==> src/rtl/gray_pkg.sv <==
// Shared definitions for the Gray-code serial receive path.
package gray_pkg;

  // Receive FSM states
  typedef enum logic {
    IDLE  = 1'b0,
    SHIFT = 1'b1
  } gray_state_t;

  // Default word width for Gray encoders/decoders
  localparam int GRAY_W_DEF = 3;

endpackage

==> src/rtl/gray_step_checker.sv <==
// Remembers the previous completed word and flags any new word that is not
// exactly one step (+1 or -1, wrapping in WIDTH bits) away from it.
module gray_step_checker
  import gray_pkg::*;
#(
  parameter int WIDTH = GRAY_W_DEF
) (
  input  logic             clk,
  input  logic             rst,
  input  logic [WIDTH-1:0] word,
  input  logic             load,
  output logic             step_err
);

  localparam logic [WIDTH-1:0] ONE = {{(WIDTH-1){1'b0}}, 1'b1};

  logic [WIDTH-1:0] history;
  logic             hist_valid;
  logic [WIDTH-1:0] prev_plus;
  logic [WIDTH-1:0] prev_minus;
  logic             is_step;

  // Neighbours of the previous word, wrapping naturally in WIDTH bits
  always_comb begin
    prev_plus  = history + ONE;
    prev_minus = history - ONE;
    is_step    = (word == prev_plus) || (word == prev_minus);
  end

  // History update and registered error pulse; the first word after reset has no reference
  always_ff @(posedge clk or posedge rst) begin
    if (rst) begin
      history    <= '0;
      hist_valid <= 1'b0;
      step_err   <= 1'b0;
    end else begin
      step_err <= load && hist_valid && !is_step;
      if (load) begin
        history    <= word;
        hist_valid <= 1'b1;
      end
    end
  end

endmodule

==> src/rtl/gray_serial_decoder.sv <==
// Serial MSB-first Gray-to-binary decoder: each accepted bit is folded into a
// running parity so the binary word is ready the moment the last bit arrives.
module gray_serial_decoder
  import gray_pkg::*;
#(
  parameter int WIDTH = GRAY_W_DEF
) (
  input  logic             clk,
  input  logic             rst,
  input  logic             start,
  input  logic             gin,
  input  logic             gin_valid,
  output logic [WIDTH-1:0] bout,
  output logic             bout_valid,
  output logic             busy,
  output logic             step_err
);

  localparam int IW = (WIDTH > 1) ? $clog2(WIDTH) : 1;
  localparam logic [IW-1:0] IDX_TOP = IW'(WIDTH - 1);
  localparam logic [IW-1:0] IDX_ONE = IW'(1);

  gray_state_t      state;
  logic [IW-1:0]    index;
  logic             r;
  logic [WIDTH-1:0] shadow;

  logic             r_next;
  logic [WIDTH-1:0] word_next;
  logic             frame_done;

  // Next parity bit, shadow word with the current bit folded in, and frame completion
  always_comb begin
    r_next           = r ^ gin;
    word_next        = shadow;
    word_next[index] = r_next;
    frame_done       = (state == SHIFT) && gin_valid && (index == '0);
  end

  // Receive FSM with index counter, running parity and registered outputs
  always_ff @(posedge clk or posedge rst) begin
    if (rst) begin
      state      <= IDLE;
      index      <= IDX_TOP;
      r          <= 1'b0;
      shadow     <= '0;
      bout       <= '0;
      bout_valid <= 1'b0;
      busy       <= 1'b0;
    end else begin
      bout_valid <= 1'b0;
      case (state)
        IDLE: begin
          index <= IDX_TOP;
          r     <= 1'b0;
          if (start) begin
            state <= SHIFT;
            busy  <= 1'b1;
          end
        end
        SHIFT: begin
          if (gin_valid) begin
            r      <= r_next;
            shadow <= word_next;
            if (index == '0) begin
              bout       <= word_next;
              bout_valid <= 1'b1;
              busy       <= 1'b0;
              state      <= IDLE;
            end else begin
              index <= index - IDX_ONE;
            end
          end
        end
        default: begin
          state <= IDLE;
          busy  <= 1'b0;
        end
      endcase
    end
  end

  gray_step_checker #(
    .WIDTH (WIDTH)
  ) u_step_checker (
    .clk      (clk),
    .rst      (rst),
    .word     (word_next),
    .load     (frame_done),
    .step_err (step_err)
  );

endmodule

==> config.mk <==
export PLATFORM = ihp-sg13g2
export DESIGN_NAME = gray_serial_decoder
export DESIGN_NICKNAME = d
export VERILOG_FILES = /design/src/rtl/gray_pkg.sv /design/src/rtl/gray_step_checker.sv /design/src/rtl/gray_serial_decoder.sv
export SDC_FILE = /design/constraint.sdc
export NUM_CORES = 1
export LEC_CHECK = 0
export BUFFER_PORTS_ARGS = -buffer_cell sg13g2_buf_2
export CORE_AREA = 18 18 81 84
export CTS_CLUSTER_DIAMETER = 150
export CTS_CLUSTER_SIZE = 6
export DETAILED_ROUTE_END_ITERATION = 7
export DIE_AREA = 0 0 99 102
export PLACE_DENSITY = 0.56
export SETUP_SLACK_MARGIN = 0.15
export SYNTH_ARGS = -nofsm -noshare
export SYNTH_HDL_FRONTEND = slang
export SYNTH_SLANG_ARGS = --single-unit
==> constraint.sdc <==
create_clock -name clk -period 1.5 [get_ports clk]
set_clock_uncertainty 0.1 [all_clocks]
set_input_delay 0.3 -clock clk [delete_from_list [all_inputs] [get_ports clk]]
set_output_delay 0.3 -clock clk [all_outputs]
set_load 0.005 [all_outputs]
Word level (Yosys, flattened, before mapping)
Index checks and enable logic that the tools add are counted.

Add/sub/neg operators: 3. $lt $le $gt $ge: 2. Equal/unequal tests: 6. Muxes and demuxes: 19. Bitwise gates (word level): 2. Reduce and logical (&&, ||, !) cells: 12.

Operators with widths (count): 1-bit 2-to-1 mux (11); 3-bit == test (2); 2-bit inequality test (second input constant) (3); 1-bit one-hot mux with 2 select lines (3); 3-bit AND reduction (2); 1-bit logical AND (5); 2-bit 2-to-1 mux (2); 2-bit one-hot mux with 2 select lines (1); 2-bit AND reduction (2); 3-bit by 1-bit adder with 3-bit output (second input constant) (1); 3-bit bitwise mux (1); 2-bit by 3-bit less-than comparator with 1-bit output (second input constant) (1); 3-bit by 1-bit subtractor with 3-bit output (second input constant) (1); 1-bit demux with 2-bit select (1); 2-bit by 1-bit greater-or-equal comparator with 1-bit output (second input constant) (1); 2-bit logical NOT (1); 2-bit by 1-bit inequality test with 1-bit output (second input constant) (1); 2-bit by 1-bit subtractor with 2-bit output (second input constant) (1); 1-bit logical NOT (1); 1-bit logical OR (1); 1-bit inverter (1); 1-bit XOR (1).

Register bits: 17. Input port bits: 5. Output and inout bits: 6. Logic and storage cells: 54.

Depth between registers and ports, before layout
Gate-level depths: netlist (run 1).

Depth after elaboration: 9. Mapped depth: 5. Depth with buffers taken out: 5.

Hierarchy
A second synthesis (run 1) with hierarchy kept.

Cells, all modules: 68. Area total of the unflattened synthesis: 1424.3 um2.

By module, submodules not included: gray_serial_decoder (times used 1, cells each 43, area an instance 976.1 um2); gray_step_checker (times used 1, cells each 25, area an instance 448.1 um2).

Least setup slack after synthesis (run 1)
No wires, ideal clock.

Path type: input port to flip-flop. Start point: in gin. End point: reg u_step_checker.step_err. Setup time: 123 ps. Arrival time: 948 ps. Path slack: 329 ps. Stages on the path: 5. Buffers on the path: 0. Cells stage by stage: xor2_1 mux2_1 mux2_1 xnor2_1 a21oi_1.

Longest elaborated chain between the ends: 6. Elaborated cells on any way between the ends: 7. Classes of those cells: eq/ne (2); mux (1); bitwise (1); reduce/logical (3).

RTL lines: from (decl) (RTL line gray_serial_decoder.sv:11) `input logic gin,`; 1-bit XOR * (RTL line gray_serial_decoder.sv:34) `r_next = r ^ gin;`; 3-bit bitwise mux * (RTL line gray_serial_decoder.sv:36) `word_next[index] = r_next;`; 3-bit == test (RTL line gray_step_checker.sv:27) `is_step = (word == prev_plus) || (word == prev_minus);`; 1-bit logical OR * (RTL line gray_step_checker.sv:27); 1-bit logical NOT * (RTL line gray_step_checker.sv:37) `step_err <= load && hist_valid && !is_step;`; 1-bit logical AND * (RTL line gray_step_checker.sv:37); to (signal assigned) (RTL line gray_step_checker.sv:37); to (decl) (RTL line gray_step_checker.sv:12) `output logic step_err`.

Mark *: on every way between the ends. The rest lies on a longest branch, timed or not. A chain may end at the register's enable or synchronous reset.

Worst setup path after layout (run 1)
Start point: reg r. End point: reg u_step_checker.step_err.

Longest elaborated chain between the ends: 6. Elaborated cells on any way between the ends: 7. Classes of those cells: eq/ne (2); mux (1); bitwise (1); reduce/logical (3).

RTL lines: from (decl) (RTL line gray_serial_decoder.sv:25) `logic r;`; from (signal assigned) (RTL line gray_serial_decoder.sv:63) `r <= r_next;`; 1-bit XOR * (RTL line gray_serial_decoder.sv:34); 3-bit bitwise mux * (RTL line gray_serial_decoder.sv:36); 3-bit == test (RTL line gray_step_checker.sv:27); 1-bit logical OR * (RTL line gray_step_checker.sv:27); 1-bit logical NOT * (RTL line gray_step_checker.sv:37); 1-bit logical AND * (RTL line gray_step_checker.sv:37).

Marks and branches as above.

==> flow_metrics.tcl, run 1 <==
set metrics [dict create \
    run_status "completed" \
    wl_um 1578 \
    cts.sinks 14 \
    grt_max_degree 9 \
    cts_buffers 3 \
    multi_input_area_um2 460.9 \
    grt-ovfl-total 0 \
    slowest_stage "xor2_1" \
    clock_latency_ns 0.17 \
    routed_via_density 6.086 \
    crit_buf_inv 0 \
    cts_tree "done" \
    place.gp.congestion 0.4605 \
    min_path_cells 2 \
    area_growth_pct 10.12 \
    hold_path_class "flip-flop to flip-flop" \
    hold_viol 0 \
    irDropWorstVdd_uv 5509 \
    crit_fanout 7 \
    fmax_ghz 0.8187 \
    p_sw_mw 0.3048 \
    endpoint_kind "flip-flop" \
    core_um2 4010 \
    floorplan.initialDensity 0.2950 \
    cts_hold_buf 0 \
    min_from "u_step_checker.hist_valid$_DFFE_PP0P_" \
    cts_setup_buffers 0 \
    min_period_ns 1.221 \
    setup_viol 0 \
    seqCellArea_um2 685.8 \
    grt_pass1_wl_um 2628 \
    synth_area_um2 1183 \
    num_vias 426 \
    place_ws_ns 0.1598 \
    antenna_found_initial 0 \
    final_nets 77 \
    p_leak_nw 175.2 \
    taps 0 \
    numPortBuffers 10 \
    clock_path_buffers 2 \
    max_cap_violations 0 \
    final_util 0.3249 \
    die_area_um2 10100 \
    power_frac_clock 0.084 \
    slew_headroom 0.8959 \
    antennaDiodeCount 0 \
    syn_inst 56 \
    cp_common_cell "mux2_1" \
    syn_area_per_cell_um2 21.12 \
    cts_root_buf "buf_2" \
    seqPwrFrac 0.605 \
    use_metal2 0.04984 \
    ys_seq_area_frac 0.5798 \
    final.setup.worst_slack_ns 0.2785 \
    grt_setup_unrepaired "no" \
    ys_seq_elements 14 \
    synth_cell_types 18 \
    ios 11 \
    switching_share 0.2285 \
    combPwrFrac 0.312 \
    dpl.hpwl_um 1171 \
    grt_pass1_vias 479 \
    cpPeakStageDelay_ns 0.26 \
    totalPowerFinal_mw 1.334 \
    r2r_slack_ns 0.28 \
    syn_nets 61 \
    metal4_usage 0 \
    wl_per_cell_um 22.54 \
    drtIter0Drc 30 \
    startpoint_type "flip-flop" \
    antenna_left 0 \
    post-route-period-util 0.8143 \
    intPower_mw 1.029 \
    final_max_slew_viol_count 0 \
    die_h_um 102 \
    cp.required_ns 1.45 \
    nFillCells 264 \
    die_w_um 99 \
    dr.pass1.iters 4 \
    post_cts_resized 0 \
    htree_levels 1 \
    track_usage 0.02451 \
    drc 0 \
    ys_warn_count 1 \
    critical_path_class "flip-flop to flip-flop" \
    clk_pin_slew_ns 0.08 \
    timing.rr.start "r$_DFFE_PP0P_" \
    cp_cell_sequence "xor2_1, mux2_1, mux2_1, xnor2_1, a21oi_1" \
    tightest_slew_ns 0.2610 \
    rows 17 \
    reg2reg_to "u_step_checker.step_err$_DFF_PP0_" \
    drv_fanout 0 \
    crit_family "XOR/XNOR gates" \
    power_density_nw_per_um2 1024 \
    layout-drive-gt1-share 0.2857 \
    r2r.worst_path.cells 5 \
    cp.arrival_ns 1.18 \
    tns_ns 0 \
    grtUsagemetal3 0.04794 \
    grt.busiest_layer "Metal2" \
    min_to "u_step_checker.step_err$_DFF_PP0_" \
]
-- worst max-delay path by stage --
stage / start / endpoint / slack [ns] / depth (start not counted)
global placement: gin / u_step_checker.step_err$_DFF_PP0_ / 0.19 / 6
CTS: r$_DFFE_PP0P_ / u_step_checker.step_err$_DFF_PP0_ / 0.27 / 5
floorplan: gin / u_step_checker.step_err$_DFF_PP0_ / 0.33 / 5
global route: r$_DFFE_PP0P_ / u_step_checker.step_err$_DFF_PP0_ / 0.20 / 5
finish: r$_DFFE_PP0P_ / u_step_checker.step_err$_DFF_PP0_ / 0.28 / 5
detailed placement: gin / u_step_checker.step_err$_DFF_PP0_ / 0.16 / 6
-- per-layer routing --
layer	up-vias	share of wire	wire length, µm
Metal5	-	0	0
Metal4	0	0.020	31
Metal3	6	0.49	779
Metal2	195	0.49	767
Metal1	225	-	-
-- worst min-delay path: cells and delay by family, from the launching register on --
family          cells  cell delay (ns)
simple gates        1             0.03
flops               1             0.20
compound gates      1             0.03
-- power groups by stage --
stage               sequential [mW]  clock, mW  combinational [mW]
floorplan                     0.798          0               0.337
global placement              0.821          0               0.422
detailed placement            0.822          0               0.421
CTS                           0.811      0.117               0.422
global route                  0.827      0.127               0.462
finish                        0.807      0.112               0.416
-- synth_stat cells (all sizes together) --
library cell | number | area share
nand3b | 1 | 0.011
buf | 1 | 0.012
mux2 | 10 | 0.16
nor2 | 4 | 0.025
dfrbpq | 14 | 0.58
nand4 | 1 | 0.0092
and3 | 1 | 0.011
xnor2 | 2 | 0.025
and2 | 2 | 0.015
or2 | 1 | 0.0077
nor2b | 2 | 0.015
nand2 | 3 | 0.018
xor2 | 3 | 0.037
inv | 4 | 0.018
nand2b | 3 | 0.023
o21ai | 2 | 0.015
a21oi | 2 | 0.015
-- cells in the final DEF, fill, tap and decap left out, drive strengths merged --
cell | synthesis | routed
nor2 | 4 | 4
o21ai | 2 | 2
buf | 1 | 15
and2 | 2 | 2
nand2b | 3 | 3
a21oi | 2 | 2
dfrbpq | 14 | 14
nand4 | 1 | 1
xnor2 | 2 | 2
xor2 | 3 | 3
nor2b | 2 | 2
inv | 4 | 4
mux2 | 10 | 10
and3 | 1 | 1
nand3b | 1 | 1
or2 | 1 | 1
nand2 | 3 | 3
-- metrics by stage --
step	instances	instance area, µm²	hold slack [ns]
after floorplan	56	1183	0.1474
after global placement	67	1276	0.1639
after detailed placement	67	1276	0.1648
after CTS	70	1303	0.1805
after global routing	70	1303	0.1781
final	70	1303	0.1833
-- area by class of cell --
class                   count  area share
inverters                   4     0.01671
repair buffers             12     0.08217
clock buffers               3     0.02089
flip-flops and latches     14      0.5265
multi-input cells          37      0.3538
-- kinds of logic after synthesis --
group	after synthesis	synth area share
simple gates	18	0.1350
xor+xnor	5	0.06135
flops	14	0.5798
compound gates	4	0.03067
buf+inv	5	0.03067
mux	10	0.1626
-- registers in the layout, summed over array words and instances (netlist names) --
register and count:
u_step_checker.history 2, u_step_checker.hist_valid 1, u_step_checker.step_err 1, index 2, bout_valid 1, r 1
busy 1, bout 1, shadow 3, state 1
No activity file was read; power rests on OpenSTA's default activity.
==> inputs of run 2 (changes only) <==
- ABC_AREA: default -> 1
- PLACE_DENSITY: 0.56 -> 0.61
- clock period: 1.5 -> 1.1 ns (I/O delays scaled with it)
==> run 2 against run 1 <==
- first-iteration DRC count increased by 57%
- cell count grew 71%
- global-route usage rose by 0.99 points
- final area increased by 24%
- wire length increased by 42%
- sequential share of layout area down 9.9 points
- total power is 56% higher
- setup slack got worse by 0.18 ns
- critical path type unchanged
- worst hold slack lost 0.052 ns
- via count increased by 47%
- register-to-register slack got worse by 0.18 ns
- clock power grew 39%
==> flow_metrics.tcl, run 2 <==
set metrics [dict create \
    run_status "completed" \
    synth_comb_area_leader "simple AND/OR/NAND/NOR gates" \
    die_h_um 102 \
    syn_area_per_cell_um2 14.34 \
    htree_levels 1 \
    layout-drive-gt1-share 0.3417 \
    ys_seq_elements 14 \
    ys_seq_area_frac 0.5257 \
    final_max_slew_viol_count 0 \
    grt_max_degree 9 \
    power_density_nw_per_um2 1288 \
    wl_per_cell_um 18.68 \
    fin_area_um2 1618 \
    ys_top_cells_by_count "nand2_1, inv_1, dfrbpq_1" \
    antenna_found_initial 0 \
    synth_xor_area_frac 0.02225 \
    grt_pass1_wl_um 3837 \
    num_vias 625 \
    hold_viol 0 \
    taps 0 \
    cts_root_buf "buf_2" \
    cts.sinks 14 \
    largest_reg_flops 3 \
    antenna_left 0 \
    yosysTopAreaCell "dfrbpq_1" \
    synth_cell_types 14 \
    cts_hold_buf 0 \
    clock_path_buffers 2 \
    p_leak_nw 153.3 \
    placed_cell_area_um2 1490 \
    place_ws_ns -0.01555 \
    syn_inst 91 \
    dpl.hpwl_um 1758 \
    slew_headroom 0.9148 \
    min_period_ns 1.002 \
    hold_path_class "input port to flip-flop" \
    routed_via_density 5.208 \
    synthMuxAreaShare 0 \
    startpoint_type "flip-flop" \
    grt_setup_unrepaired "yes" \
    drtIter0Drc 47 \
    crit_fanout 4 \
    endpoint_kind "flip-flop" \
    cp.required_ns 1.06 \
    core_um2 4010 \
    area_growth_pct 24.06 \
    yosys.area.top_type_share 0.5257 \
    antennaDiodeCount 0 \
    hold_ws_ns 0.1317 \
    grt-ovfl-total 0 \
    wl_um 2241 \
    critical_path_class "flip-flop to flip-flop" \
    tightest_slew_ns 0.2137 \
    synth_area_um2 1305 \
    yosys-top-cells-area "dfrbpq_1, nand2_1, inv_1" \
    cts_tree "done" \
    synth.most_common_cell "nand2_1" \
    final_common_cell "buf_2" \
    fmax_ghz 0.9982 \
    rows 17 \
    mostFrequentLayoutCells "buf_2, inv_1, nand2_1" \
    track_usage 0.03442 \
    setup_viol 0 \
    dr.pass1.iters 4 \
    ios 11 \
    clock_latency_ns 0.17 \
    final.setup.worst_slack_ns 0.09819 \
    cts_buffers 3 \
    grt_pass1_vias 654 \
    clk_pin_slew_ns 0.08 \
    irDropWorstVdd_uv 8169 \
    post-route-period-util 0.9107 \
    floorplan.initialDensity 0.3253 \
    drc 0 \
    syn_nets 96 \
    largest-register "shadow" \
    synth-main-ff-cell "dfrbpq_1" \
    top_regs "shadow x3, index x2, u_step_checker.history x2" \
    die_area_um2 10100 \
    ys_warn_count 1 \
    numPortBuffers 10 \
    max_cap_violations 0 \
    drv_fanout 0 \
    final_nets 127 \
    cp.arrival_ns 0.96 \
    place.gp.congestion 0.4550 \
    die_w_um 99 \
    synthSimpleGateAreaFrac 0.2893 \
    synth_compound_area_frac 0.09040 \
]
[run 2: cell count changes after synthesis, moves of 2 or more]
| cell | delta |
|---|---|
| nor2_1 | +4 |
| nor2_2 | +2 |
| o21ai_1 | +3 |
| nand2_2 | +5 |
| and2_1 | -2 |
| inv_1 | +12 |
| a21oi_1 | +6 |
| mux2_2 | -6 |
| nand2_1 | +15 |
| mux2_1 | -4 |
| xor2_1 | -3 |
| nand3_1 | +7 |
[run 2: worst max-delay path, cell delays in order, from the launching register on]
cell,delay (ns)
dfrbpq_2,0.21
xnor2_1,0.08
buf_2,0.11
nand2_2,0.08
nand2_2,0.05
nor2b_2,0.04
nor2_2,0.05
nand2_1,0.05
nor2b_2,0.08
nor2b_1,0.04
[run 2: logic make-up after synthesis]
| kind of cell | Yosys count |
|---|---|
| simple gates | 45 |
| buf+inv | 17 |
| flops | 14 |
| compound gates | 13 |
| xor+xnor | 2 |
[run 2: worst paths after layout]
check	start	endpoint	slack (ns)	cells after the start
min in group asynchronous	rst	shadow[1]$_DFFE_PP0P_	0.32	2
max reg2reg	r$_DFFE_PP0P_	u_step_checker.step_err$_DFF_PP0_	0.1	9
min	start	state$_DFF_PP0_	0.13	3
max in group asynchronous	rst	busy$_DFFE_PP0P_	0.46	3
max	r$_DFFE_PP0P_	u_step_checker.step_err$_DFF_PP0_	0.1	9
min reg2reg	u_step_checker.hist_valid$_DFFE_PP0P_	u_step_checker.hist_valid$_DFFE_PP0P_	0.21	2
[run 2: power breakdown]
part | switching [mW] | internal, mW
sequential | 0.0918 | 0.955
clock | 0.101 | 0.0552
combinational | 0.477 | 0.404
total | 0.670 | 1.41
[run 2: area by class of cell]
cell class / count / area, µm²
clock buffer: 3 / 27.22
inverter: 17 / 99.79
multi-input combinational: 60 / 571.5
sequential: 14 / 691.3
timing repair buffer: 26 / 228.6
fill: 274 / 2391
[run 2: repair_timing]
| action | CTS | global route |
|---|---|---|
| pin swaps | 1 | 4 |
| setup buffers | 5 | 1 |
| setup endpoints to repair | 9 | 5 |
| resized for setup | 7 | 10 |
| endpoints found under the hold margin | 0 | 0 |
[run 2: through the flow]
| step | power [mW] | util | cells | TNS [ns] |
|---|---|---|---|---|
| 2_1_floorplan | 1.531 | - | 91 | 0 |
| 3_3_place_gp | 1.763 | 0.3715 | 111 | 0 |
| 6_report | 2.085 | 0.4036 | 120 | 0 |
| 3_5_place_dp | 1.793 | 0.3715 | 111 | -0.01555 |
| 4_1_cts | 2.013 | 0.3919 | 119 | 0 |
| 5_1_grt | 2.254 | 0.4036 | 120 | 0 |
[run 2: routing by layer]
| layer | routed length [µm] | global-route usage | part of all wire |
|---|---|---|---|
| Metal2 | 1342 | 0.09497 | 0.60 |
| Metal5 | 0 | 0 | 0 |
| Metal4 | 21 | 0 | 0.0094 |
| Metal3 | 877 | 0.04757 | 0.39 |
==> inputs of run 3 (changes only) <==
- GPL_TIMING_DRIVEN: default -> 0
- PLACE_DENSITY: 0.61 -> 0.59
- clock period: 1.1 -> 0.97 ns (I/O delays scaled with it)
==> run 3 against run 2 <==
- the flow now finishes with violations (setup timing)
- critical path depth unchanged
- register-to-register slack worse by 0.15 ns
- setup slack got worse by 0.15 ns
- non-clock buffer count grew 2
==> flow_metrics.tcl, run 3 (same netlist as run 2, synthesis figures left out) <==
set metrics [dict create \
    setup_viol 2 \
    min_to "busy$_DFFE_PP0P_" \
    min_from "start" \
    min_period_ns 1.024 \
    irDropWorstVdd_uv 8840 \
    cp_cell_sequence "xnor2_1, buf_2, nand2_2, nand2_2, nor2b_2, nor2_2, nand2_1, nor2b_1, nor2b_1" \
    clock_latency_ns 0.18 \
    die_w_um 99 \
    cp.required_ns 0.93 \
    min_path_cells 3 \
    routed-wl-metal3_um 830 \
    wl_um 2144 \
    largest-register "shadow" \
    final_max_slew_viol_count 0 \
    top_regs "shadow x3, index x2, u_step_checker.history x2" \
    final_nets 129 \
    cts.sinks 14 \
    power_density_nw_per_um2 1462 \
    crit_family "simple AND/OR/NAND/NOR gates" \
    p_leak_nw 154.9 \
    cp.arrival_ns 0.98 \
    antenna_left 0 \
    fin_area_um2 1642 \
    wl_per_cell_um 17.57 \
    floorplan.initialDensity 0.3253 \
    core_um2 4010 \
    instances_no_fill 122 \
    track_usage 0.03275 \
    nFillCells 262 \
    numPortBuffers 10 \
    grt_pass1_vias 630 \
    num_vias 630 \
    cts_root_buf "buf_2" \
    cts_tree "done" \
    hold_path_class "input port to flip-flop" \
    placed_cells 103 \
    placed_cell_area_um2 1428 \
    cpPeakStageDelay_ns 0.21 \
    multi_input_area_um2 586.1 \
    grt_max_degree 9 \
    cts_hold_buf 0 \
    area_growth_pct 25.87 \
    r2r.worst_path.cells 9 \
    dpl.hpwl_um 1585 \
    rows 17 \
    grt_pass1_wl_um 3592 \
    seqCellArea_um2 696.7 \
    drv_fanout 0 \
    crit_buf_inv 1 \
    largest_reg_flops 3 \
    grt_setup_unrepaired "yes" \
    critical_path_class "flip-flop to flip-flop" \
    cts_buffers 3 \
    max_cap_violations 0 \
    antenna_found_initial 0 \
    die_area_um2 10100 \
    r2r_slack_ns -0.05 \
    crit_fanout 4 \
    endpoint_kind "flip-flop" \
    startpoint_type "flip-flop" \
    post-route-period-util 1.056 \
    tightest_slew_ns 0.2229 \
    die_h_um 102 \
    grt-ovfl-total 0 \
    clk_pin_slew_ns 0.08 \
    mostFrequentLayoutCells "buf_2, buf_1, inv_1" \
    place_ws_ns -0.1877 \
    run_status "complete, but fails checks" \
    clock_path_buffers 2 \
    taps 0 \
    slowest_stage "dfrbpq_2" \
    final.setup.worst_slack_ns -0.05399 \
    drtIter0Drc 37 \
    ios 11 \
    violations "setup timing" \
    hold_viol 0 \
    fmax_ghz 0.9766 \
    dr.pass1.iters 2 \
    slew_headroom 0.9111 \
    route.metal4.wl_um 39 \
    reg2reg_to "u_step_checker.step_err$_DFF_PP0_" \
    timing.rr.start "r$_DFFE_PP0P_" \
    hold_ws_ns 0.1136 \
    antennaDiodeCount 0 \
    wl_metal2_um 1274 \
    htree_levels 1 \
    drc 0 \
    routed_via_density 5.164 \
    layout-drive-gt1-share 0.4098 \
    final_common_cell "buf_2" \
    place.gp.congestion 0.4508 \
]
run 3: cell types whose count changed in the layout (fill, tap and decap cells not counted), moves of 3 or more:
| cell | delta |
|---|---|
| nor2_2 | +3 |
| nor2_1 | -3 |
| dfrbpq_1 | -3 |
| dfrbpq_2 | +3 |
run 3: stage by stage:
stage / total power, mW / TNS, ns / utilization
after floorplan: 1.758 / 0 / -
after global placement: 1.947 / -0.1671 / 0.3525
after detailed placement: 1.970 / -0.1877 / 0.3561
after CTS: 2.317 / -0.05901 / 0.3964
after global routing: 2.583 / -0.3519 / 0.4095
final: 2.401 / -0.06327 / 0.4095
run 3: cell type report:
type | instances | area share
clock buffer | 3 | 0.01657
inverter | 17 | 0.06298
multi-input combinational | 60 | 0.3569
sequential | 14 | 0.4243
timing repair buffer | 28 | 0.1392
run 3: worst max path at each step:
stage             startpoint                                end  cells past startpoint
5_1_grt        r$_DFFE_PP0P_  u_step_checker.step_err$_DFF_PP0_                      9
3_5_place_dp             gin  u_step_checker.step_err$_DFF_PP0_                     10
2_1_floorplan            gin  u_step_checker.step_err$_DFF_PP0_                      7
3_3_place_gp             gin  u_step_checker.step_err$_DFF_PP0_                     10
4_1_cts        r$_DFFE_PP0P_  u_step_checker.step_err$_DFF_PP0_                     10
6_report       r$_DFFE_PP0P_  u_step_checker.step_err$_DFF_PP0_                      9
run 3: power breakdown:
part           internal [mW]  switching [mW]
clock                 0.0624           0.112
combinational          0.471           0.547
sequential              1.10           0.113
run 3: metal layers:
| layer | part of all wire | track usage |
|---|---|---|
| Metal2 | 0.59 | 0.09027 |
| Metal3 | 0.39 | 0.04534 |
| Metal5 | 0 | 0 |
| Metal4 | 0.018 | 0 |
run 3: repair_timing:
item	CTS	global route
pin swaps	8	2
resized for setup	13	8
setup buffers	13	3
endpoints found under the setup margin	11	15
run 3: worst register-to-register path: stages, from the launching register on:
cell and delay [ns]:
dfrbpq_2 0.21, xnor2_1 0.08, buf_2 0.11, nand2_2 0.07, nand2_2 0.06, nor2b_2 0.04
nor2_2 0.04, nand2_1 0.05, nor2b_1 0.08, nor2b_1 0.05
